==> config.mk <==
export PLATFORM = ihp-sg13g2
export DESIGN_NAME = mult_pipe_flat
export DESIGN_NICKNAME = d
export VERILOG_FILES = /design/src/rtl/mult_pipe_if.sv /design/src/rtl/mult_pipe.sv /design/src/flat_wrapper.sv
export SDC_FILE = /design/constraint.sdc
export NUM_CORES = 2
export LEC_CHECK = 0
export BUFFER_PORTS_ARGS = -buffer_cell sg13g2_buf_2
export CAP_MARGIN = 20
export CORE_ASPECT_RATIO = 1.75
export CORE_MARGIN = 17
export CORE_UTILIZATION = 53
export DETAILED_ROUTE_END_ITERATION = 8
export PLACE_DENSITY = 0.83
export SLEW_MARGIN = 20
export SYNTH_ARGS = -nofsm -noshare
export SYNTH_HDL_FRONTEND = slang
export SYNTH_SLANG_ARGS = --single-unit
export TNS_END_PERCENT = 20
==> constraint.sdc <==
create_clock -name clk -period 4.82 [get_ports clk]
set_clock_uncertainty 0.05 [all_clocks]
set_input_delay 0.964 -clock clk [delete_from_list [all_inputs] [get_ports clk]]
set_output_delay 0.964 -clock clk [all_outputs]
set_load 0.02 [all_outputs]
==> src/rtl/mult_pipe_if.sv <==
// mult_pipe_if: issue-side / writeback-side signal bundle for mult_pipe.
//   master : driven by the issue stage (op, operands, stall/flush), sees the results.
//   slave  : the multiplier itself.
interface mult_pipe_if #(
    parameter int unsigned ARCH_BITS    = 32,
    parameter int unsigned STAGES       = 4,
    parameter int unsigned OPCODE_BITS  = 6,
    parameter int unsigned ROB_IDX_BITS = 4,
    parameter int unsigned REG_IDX_BITS = 5,
    parameter int unsigned CNT_BITS     = $clog2(STAGES + 1)
);
    // Issue side
    logic                    validIn;
    logic                    signedIn;
    logic [OPCODE_BITS-1:0]  opcodeIn;
    logic [ROB_IDX_BITS-1:0] robIdxIn;
    logic [ARCH_BITS-1:0]    pcIn;
    logic [REG_IDX_BITS-1:0] dstRegIn;
    logic [ARCH_BITS-1:0]    data1In;
    logic [ARCH_BITS-1:0]    data2In;
    logic                    stallIn;
    logic                    flushIn;

    // Result side
    logic                    validOut;
    logic [OPCODE_BITS-1:0]  opcodeOut;
    logic [ROB_IDX_BITS-1:0] robIdxOut;
    logic [ARCH_BITS-1:0]    pcOut;
    logic [REG_IDX_BITS-1:0] dstRegOut;
    logic [ARCH_BITS-1:0]    resH;
    logic [ARCH_BITS-1:0]    resL;
    logic [CNT_BITS-1:0]     inflight;
    logic                    busy;

    modport master (
        output validIn, signedIn, opcodeIn, robIdxIn, pcIn, dstRegIn,
               data1In, data2In, stallIn, flushIn,
        input  validOut, opcodeOut, robIdxOut, pcOut, dstRegOut,
               resH, resL, inflight, busy
    );

    modport slave (
        input  validIn, signedIn, opcodeIn, robIdxIn, pcIn, dstRegIn,
               data1In, data2In, stallIn, flushIn,
        output validOut, opcodeOut, robIdxOut, pcOut, dstRegOut,
               resH, resL, inflight, busy
    );
endinterface

==> src/rtl/mult_pipe.sv <==
// mult_pipe: parametrised pipelined integer multiplier (full 2*ARCH_BITS product).
// Ports:
//   clk  - clock, all state on rising edge
//   rst  - asynchronous active-low reset
//   bus  - mult_pipe_if.slave: op/operands/metadata in, stall/flush in,
//          registered result + metadata out, inflight count and busy out.
// An op accepted at edge N is on the outputs after edge N+STAGES-1. Stall
// freezes every stage, flush kills every stage (and the op presented with it).
// Invalid stages always carry OPCODE_NOP and zero payload, so the outputs are
// idle-clean whenever validOut is low.
module mult_pipe #(
    parameter int unsigned ARCH_BITS    = 32,
    parameter int unsigned STAGES       = 4,
    parameter int unsigned OPCODE_BITS  = 6,
    parameter int unsigned ROB_IDX_BITS = 4,
    parameter int unsigned REG_IDX_BITS = 5,
    parameter int unsigned OPCODE_NOP   = 0,
    parameter int unsigned CNT_BITS     = $clog2(STAGES + 1)
) (
    input  logic         clk,
    input  logic         rst,
    mult_pipe_if.slave   bus
);

    localparam int unsigned PROD_BITS = 2 * ARCH_BITS;
    localparam logic [OPCODE_BITS-1:0] NOP_OP = OPCODE_BITS'(OPCODE_NOP);

    // Metadata travelling alongside the operands/product
    typedef struct packed {
        logic [OPCODE_BITS-1:0]  opcode;
        logic [ROB_IDX_BITS-1:0] rob_idx;
        logic [ARCH_BITS-1:0]    pc;
        logic [REG_IDX_BITS-1:0] dst_reg;
    } meta_t;

    localparam meta_t META_IDLE = '{opcode: NOP_OP, rob_idx: '0, pc: '0, dst_reg: '0};

    // Sign- or zero-extend both operands to full width; the truncated
    // 2W x 2W product is then the exact 2W-bit result in either mode.
    function automatic logic [PROD_BITS-1:0] mul_ext(
        input logic                 sgn,
        input logic [ARCH_BITS-1:0] a,
        input logic [ARCH_BITS-1:0] b
    );
        logic [PROD_BITS-1:0] ea;
        logic [PROD_BITS-1:0] eb;
        ea = {{ARCH_BITS{sgn & a[ARCH_BITS-1]}}, a};
        eb = {{ARCH_BITS{sgn & b[ARCH_BITS-1]}}, b};
        return ea * eb;
    endfunction

    logic                 w_accept;
    logic                 w_advance;
    logic                 w_leave;
    meta_t                w_in_meta;
    logic [PROD_BITS-1:0] w_res;
    logic [CNT_BITS-1:0]  w_cnt_nxt;

    logic [STAGES-1:0]    r_vld;
    meta_t                r_meta [STAGES];
    logic [CNT_BITS-1:0]  r_cnt;
    logic                 r_busy;

    // Flush overrides stall: a flushing edge always clocks the pipe (to empty)
    assign w_accept  = bus.validIn && !bus.stallIn && !bus.flushIn;
    assign w_advance = !bus.stallIn || bus.flushIn;
    assign w_leave   = r_vld[STAGES-1] && !bus.stallIn;

    // Metadata for stage 0: real op or an idle bubble
    always_comb begin
        w_in_meta = META_IDLE;
        if (w_accept) begin
            w_in_meta.opcode  = bus.opcodeIn;
            w_in_meta.rob_idx = bus.robIdxIn;
            w_in_meta.pc      = bus.pcIn;
            w_in_meta.dst_reg = bus.dstRegIn;
        end
    end

    // Valid bits and metadata shift register
    always_ff @(posedge clk or negedge rst) begin
        if (!rst) begin
            r_vld <= '0;
            for (int i = 0; i < STAGES; i++) begin
                r_meta[i] <= META_IDLE;
            end
        end else if (w_advance) begin
            r_vld[0]  <= w_accept;
            r_meta[0] <= w_in_meta;
            for (int i = 1; i < STAGES; i++) begin
                r_vld[i]  <= r_vld[i-1] && !bus.flushIn;
                r_meta[i] <= (r_vld[i-1] && !bus.flushIn) ? r_meta[i-1] : META_IDLE;
            end
        end
    end

    // Product datapath
    generate
        if (STAGES == 1) begin : g_single
            logic [PROD_BITS-1:0] w_prod;
            logic [PROD_BITS-1:0] r_prod;

            // Only one stage: multiply straight off the inputs and register it
            assign w_prod = mul_ext(bus.signedIn, bus.data1In, bus.data2In);

            always_ff @(posedge clk or negedge rst) begin
                if (!rst) begin
                    r_prod <= '0;
                end else if (w_advance) begin
                    r_prod <= w_accept ? w_prod : '0;
                end
            end

            assign w_res = r_prod;
        end else begin : g_multi
            logic                 r_sgn;
            logic [ARCH_BITS-1:0] r_d1;
            logic [ARCH_BITS-1:0] r_d2;
            logic [PROD_BITS-1:0] w_prod;
            logic [PROD_BITS-1:0] r_prod [1:STAGES-1];

            // Stage 0 holds the operands; stage 1 onward holds the product
            assign w_prod = mul_ext(r_sgn, r_d1, r_d2);

            always_ff @(posedge clk or negedge rst) begin
                if (!rst) begin
                    r_sgn <= 1'b0;
                    r_d1  <= '0;
                    r_d2  <= '0;
                    for (int i = 1; i < STAGES; i++) begin
                        r_prod[i] <= '0;
                    end
                end else if (w_advance) begin
                    r_sgn     <= w_accept && bus.signedIn;
                    r_d1      <= w_accept ? bus.data1In : '0;
                    r_d2      <= w_accept ? bus.data2In : '0;
                    r_prod[1] <= (r_vld[0] && !bus.flushIn) ? w_prod : '0;
                    for (int i = 2; i < STAGES; i++) begin
                        r_prod[i] <= (r_vld[i-1] && !bus.flushIn) ? r_prod[i-1] : '0;
                    end
                end
            end

            assign w_res = r_prod[STAGES-1];
        end
    endgenerate

    // In-flight op count: +1 on accept, -1 on a valid op leaving the last stage
    always_comb begin
        w_cnt_nxt = r_cnt;
        if (bus.flushIn) begin
            w_cnt_nxt = '0;
        end else if (w_accept && !w_leave) begin
            w_cnt_nxt = r_cnt + CNT_BITS'(1);
        end else if (!w_accept && w_leave) begin
            w_cnt_nxt = r_cnt - CNT_BITS'(1);
        end
    end

    always_ff @(posedge clk or negedge rst) begin
        if (!rst) begin
            r_cnt  <= '0;
            r_busy <= 1'b0;
        end else begin
            r_cnt  <= w_cnt_nxt;
            r_busy <= (w_cnt_nxt != '0);
        end
    end

    // Outputs come straight from the last stage registers
    assign bus.validOut  = r_vld[STAGES-1];
    assign bus.opcodeOut = r_meta[STAGES-1].opcode;
    assign bus.robIdxOut = r_meta[STAGES-1].rob_idx;
    assign bus.pcOut     = r_meta[STAGES-1].pc;
    assign bus.dstRegOut = r_meta[STAGES-1].dst_reg;
    assign bus.resH      = w_res[PROD_BITS-1:ARCH_BITS];
    assign bus.resL      = w_res[ARCH_BITS-1:0];
    assign bus.inflight  = r_cnt;
    assign bus.busy      = r_busy;

endmodule

==> src/flat_wrapper.sv <==
// flat-port wrapper written by rule: the top's interface ports become plain ports
module mult_pipe_flat 
#(
    parameter int unsigned ARCH_BITS    = 32,
    parameter int unsigned STAGES       = 4,
    parameter int unsigned OPCODE_BITS  = 6,
    parameter int unsigned ROB_IDX_BITS = 4,
    parameter int unsigned REG_IDX_BITS = 5,
    parameter int unsigned OPCODE_NOP   = 0,
    parameter int unsigned CNT_BITS     = $clog2(STAGES + 1)
)
  (clk, rst, bus_validIn, bus_signedIn, bus_opcodeIn, bus_robIdxIn, bus_pcIn, bus_dstRegIn, bus_data1In, bus_data2In, bus_stallIn, bus_flushIn, bus_validOut, bus_opcodeOut, bus_robIdxOut, bus_pcOut, bus_dstRegOut, bus_resH, bus_resL, bus_inflight, bus_busy);
  mult_pipe_if #(.ARCH_BITS(ARCH_BITS), .STAGES(STAGES), .OPCODE_BITS(OPCODE_BITS), .ROB_IDX_BITS(ROB_IDX_BITS), .REG_IDX_BITS(REG_IDX_BITS), .CNT_BITS(CNT_BITS)) bus_i ();
  input  logic clk;
  input  logic rst;
  input wire logic [$bits(bus_i.validIn)-1:0] bus_validIn;
  input wire logic [$bits(bus_i.signedIn)-1:0] bus_signedIn;
  input wire logic [$bits(bus_i.opcodeIn)-1:0] bus_opcodeIn;
  input wire logic [$bits(bus_i.robIdxIn)-1:0] bus_robIdxIn;
  input wire logic [$bits(bus_i.pcIn)-1:0] bus_pcIn;
  input wire logic [$bits(bus_i.dstRegIn)-1:0] bus_dstRegIn;
  input wire logic [$bits(bus_i.data1In)-1:0] bus_data1In;
  input wire logic [$bits(bus_i.data2In)-1:0] bus_data2In;
  input wire logic [$bits(bus_i.stallIn)-1:0] bus_stallIn;
  input wire logic [$bits(bus_i.flushIn)-1:0] bus_flushIn;
  output wire logic [$bits(bus_i.validOut)-1:0] bus_validOut;
  output wire logic [$bits(bus_i.opcodeOut)-1:0] bus_opcodeOut;
  output wire logic [$bits(bus_i.robIdxOut)-1:0] bus_robIdxOut;
  output wire logic [$bits(bus_i.pcOut)-1:0] bus_pcOut;
  output wire logic [$bits(bus_i.dstRegOut)-1:0] bus_dstRegOut;
  output wire logic [$bits(bus_i.resH)-1:0] bus_resH;
  output wire logic [$bits(bus_i.resL)-1:0] bus_resL;
  output wire logic [$bits(bus_i.inflight)-1:0] bus_inflight;
  output wire logic [$bits(bus_i.busy)-1:0] bus_busy;
  assign bus_i.validIn = bus_validIn;
  assign bus_i.signedIn = bus_signedIn;
  assign bus_i.opcodeIn = bus_opcodeIn;
  assign bus_i.robIdxIn = bus_robIdxIn;
  assign bus_i.pcIn = bus_pcIn;
  assign bus_i.dstRegIn = bus_dstRegIn;
  assign bus_i.data1In = bus_data1In;
  assign bus_i.data2In = bus_data2In;
  assign bus_i.stallIn = bus_stallIn;
  assign bus_i.flushIn = bus_flushIn;
  assign bus_validOut = bus_i.validOut;
  assign bus_opcodeOut = bus_i.opcodeOut;
  assign bus_robIdxOut = bus_i.robIdxOut;
  assign bus_pcOut = bus_i.pcOut;
  assign bus_dstRegOut = bus_i.dstRegOut;
  assign bus_resH = bus_i.resH;
  assign bus_resL = bus_i.resL;
  assign bus_inflight = bus_i.inflight;
  assign bus_busy = bus_i.busy;
  mult_pipe #(.ARCH_BITS(ARCH_BITS), .STAGES(STAGES), .OPCODE_BITS(OPCODE_BITS), .ROB_IDX_BITS(ROB_IDX_BITS), .REG_IDX_BITS(REG_IDX_BITS), .OPCODE_NOP(OPCODE_NOP), .CNT_BITS(CNT_BITS)) u_core (.clk(clk), .rst(rst), .bus(bus_i));
endmodule
==> impl_metrics.yaml <==
run_status:
  status: "finished with violations"
  violations: "fanout limit, setup timing"
pwr:
  p_sw_uw: 2580
  ir_drop_mv: 5.69
  switching_share_pct: 23.2
  p_leak_uw: 6.81
  p_clk_share_pct: 33.7
  power_uw: 11100
  p_int_uw: 8520
  seqPwrFrac_pct: 46.6
  pwr-share-comb_pct: 19.7
  cellPowerDensity_nw_per_um2: 67.0
setup_path:
  cp_max_fo: 6
  worstReg2RegEnd: "u_core.g_multi.r_prod[184]"
  critPathMostFrequentCell: "buf_1"
  startpoint: "u_core.g_multi.r_d2[9]"
  crit_arrival_ps: 6600
  critical_path_class: "reg -> reg"
  rrSetupSlack_ps: -1560
  max_stage_delay_ps: 220
  reg2regPathDepth: 54
  worstSetupEndpointType: "flip-flop"
  critPathLaunchType: "flip-flop"
  worst_path_max_delay_cell: "nor4_2"
  r2r-start: "u_core.g_multi.r_d2[9]"
  cp.required_ps: 5040
grt:
  grt_pass1_vias: 82100
  grt.total_usage_pct: 16.6
  grt_max_degree: 17
  antenna_found_initial: 1
  grt_pass1_wl_um: 583000
  grt_overflow: 0
timing:
  report.final.slew_viol_count: 0
  fin_crit_ps: 6380
  rsz0062_at_grt: "yes"
  setup_viol: 33
  drv_fanout: 2
  max_freq_mhz: 157
  maxSlewHeadroom_pct: 78.3
  tns_ps: -22900
  worst_pin_slew_ps: 544
  whs_ps: 240
  hold_violations: 0
  setup_ws_ps: -1560
  fin_crit_sh_pct: 132
clocking:
  tritoncts: "built"
  cts_buffers: 74
  clock-sinks: 453
  h-tree-depth: 4
  cts_root_buffer: "buf_16"
  path_clk_slew_ps: 40
  ctsLongestPathBuffers: 3
  clk_latency_ps: 380
route:
  wl_per_cell_um: 27.0
  dr.pass1.iters: 7
  routed_wl_um: 405000
  drc_errors: 0
  metal4WireLength_um: 104000
  antenna_left: 0
  drt_iter0_drc: 10800
  wl_metal2_um: 187000
  vias: 97500
  wl_metal3_um: 114000
  via_per_inst: 6.50
floorplanning:
  initial_core_util_pct: 53.3
  core_sq_um: 254000
  dieHeight_um: 702
  ios: 233
  placementRows: 176
  die_area_sq_um: 292000
  die_w_um: 416
  nWellTaps: 0
min_path:
  worstHoldStart: "u_core.g_multi.r_prod[89]"
  worstHoldEndpoint: "u_core.w_res[25]"
  whs_path_depth: 2
  hold_class: "reg -> reg"
layout:
  fill_cells: 12000
  fin_util_pct: 65.4
  nNetsFinal: 15100
  drive_above_1_share_pct: 9.31
  syn_to_final_growth_pct: 22.5
placement:
  place.gp.congestion: 0.568
  portBuffers: 232
  dp_hpwl_um: 321000
synth:
  syn_inst: 11400
  ys.flop_type: "dfrbpq_1"
  ys_warn_count: 1
  syn_area_per_cell_sq_um: 11.9
  syn-num-nets: 11500
  ys_types: 38
  yosys_register_bits: 453
  ys_seq_area_share_pct: 16.4
  syn-cell-area_sq_um: 135000
job:
  maxCapViolCount: 0
-- cell usage in the layout, fill, tap and decap left out, types with 216 or more instances in the layout --
master	instances
buf_1	3922
xnor2_1	1679
buf_2	735
inv_1	661
a21o_1	281
a21oi_1	524
nor2_1	566
nand3_1	216
dfrbpq_1	432
buf_8	234
xor2_1	513
nand4_1	232
and2_1	269
o21ai_1	1042
nand2_1	1604
a22oi_1	720
-- stage by stage --
step	worst slack, ps	instance area, sq um	cells
3_5_place_dp	-1720	157000	14500
4_1_cts	-1210	163000	14800
2_1_floorplan	-300	135000	11400
6_report	-1560	166000	15000
3_3_place_gp	-1640	157000	14500
5_1_grt	-1800	166000	15000
-- state kept, by name (all words and copies together) (netlist names) --
| register | cells |
|---|---|
| u_core.bus.busy | 1 |
| u_core.bus.dstRegOut | 5 |
| u_core.bus.inflight | 3 |
| u_core.bus.opcodeOut | 6 |
| u_core.bus.pcOut | 32 |
| u_core.bus.robIdxOut | 4 |
| u_core.g_multi.r_d1 | 32 |
| u_core.g_multi.r_d2 | 32 |
| u_core.g_multi.r_prod | 128 |
| u_core.g_multi.r_sgn | 1 |
| u_core.r_meta | 141 |
| u_core.r_vld | 4 |
| u_core.w_res | 64 |
-- power by group through the flow --
stage / registers [uW] / logic, uW / clock network [uW]
global placement: 5210 / 1870 / 0
global route: 5180 / 2350 / 3910
detailed placement: 5220 / 1960 / 0
floorplan: 5200 / 1250 / 0
finish: 5180 / 2190 / 3740
CTS: 5170 / 2060 / 3740
-- worst max-delay path: cells and delay by family (launching register included) --
family                 cells  cell delay, ps
AND/OR/NAND/NOR           10            1280
flip-flops                 1             190
AO/OA/AOI/OAI             16            1980
XOR/XNOR                   6             910
buffers and inverters     22            1890
-- how the worst max path moves through the flow --
stage | end | cells past startpoint
finish | u_core.g_multi.r_prod[184] | 54
CTS | u_core.g_multi.r_prod[190] | 47
global placement | u_core.g_multi.r_prod[190] | 45
detailed placement | u_core.g_multi.r_prod[190] | 45
global route | u_core.g_multi.r_prod[190] | 48
floorplan | u_core.g_multi.r_prod[191] | 47
-- synthesized netlist by cell type (14+ instances only) --
| cell | n | area (sq um) |
|---|---|---|
| xor2_1 | 513 | 7450 |
| buf_16 | 33 | 1500 |
| nor3_1 | 121 | 1100 |
| nand2b_1 | 163 | 1480 |
| xnor2_1 | 1679 | 24400 |
| buf_1 | 942 | 6840 |
| nand2_2 | 14 | 152 |
| a21oi_1 | 580 | 5260 |
| and2_1 | 270 | 2450 |
| nor4_1 | 23 | 250 |
| buf_4 | 140 | 2030 |
| nand2_1 | 1657 | 12000 |
| and3_1 | 67 | 851 |
| a21o_1 | 289 | 3670 |
| buf_8 | 221 | 5210 |
| o21ai_1 | 1042 | 9450 |
| nand3b_1 | 32 | 406 |
| buf_2 | 166 | 1510 |
| or3_1 | 95 | 1210 |
| nor2_1 | 579 | 4200 |
| inv_1 | 660 | 3590 |
| nor2b_1 | 105 | 953 |
| or2_1 | 200 | 1810 |
| nand3_1 | 216 | 1960 |
| and4_1 | 37 | 537 |
| a221oi_1 | 78 | 1130 |
| mux2_1 | 34 | 617 |
| dfrbpq_1 | 453 | 22200 |
| nand4_1 | 232 | 2530 |
| a22oi_1 | 720 | 7810 |
-- routing by layer --
metal   share of wire (%)  up-vias  global-route usage, %
Metal1                  -    44800                      -
Metal2                 46    42400                   44.3
Metal3                 28     9955                   16.1
Metal4                 26      302                   9.34
Metal5               0.20        -                      0
-- kinds of logic after synthesis --
group	count (synthesis)	share of synthesized area, %
AOI/OAI and AO/OA	2723	20.4
DFF	453	16.4
buffers and inverters	2165	15.3
xor gates and xnor gates	2192	23.5
muxes	34	0.456
and+or+nand+nor	3838	23.9
-- area by class of cell --
type,count,area (sq um),share of cell area [%]
Sequential cell,453,22200,13.4
Antenna cell,1,5.44,0.00329
Multi-Input combinational cell,8787,93100,56.2
Clock buffer,81,3670,2.22
Timing Repair Buffer,5013,43100,26.0
Inverter,663,3610,2.18
Clock inverter,2,12.7,0.00767
-- repair_timing --
action                                 in CTS  in global routing
setup buffers                             259                199
pin swaps                                 218                353
resized for setup                         212                189
setup endpoints to repair                  35                 35
endpoints found under the hold margin       0                 10
hold buffers                                0                 10
Note: power is estimated with default switching activity, not from simulation.
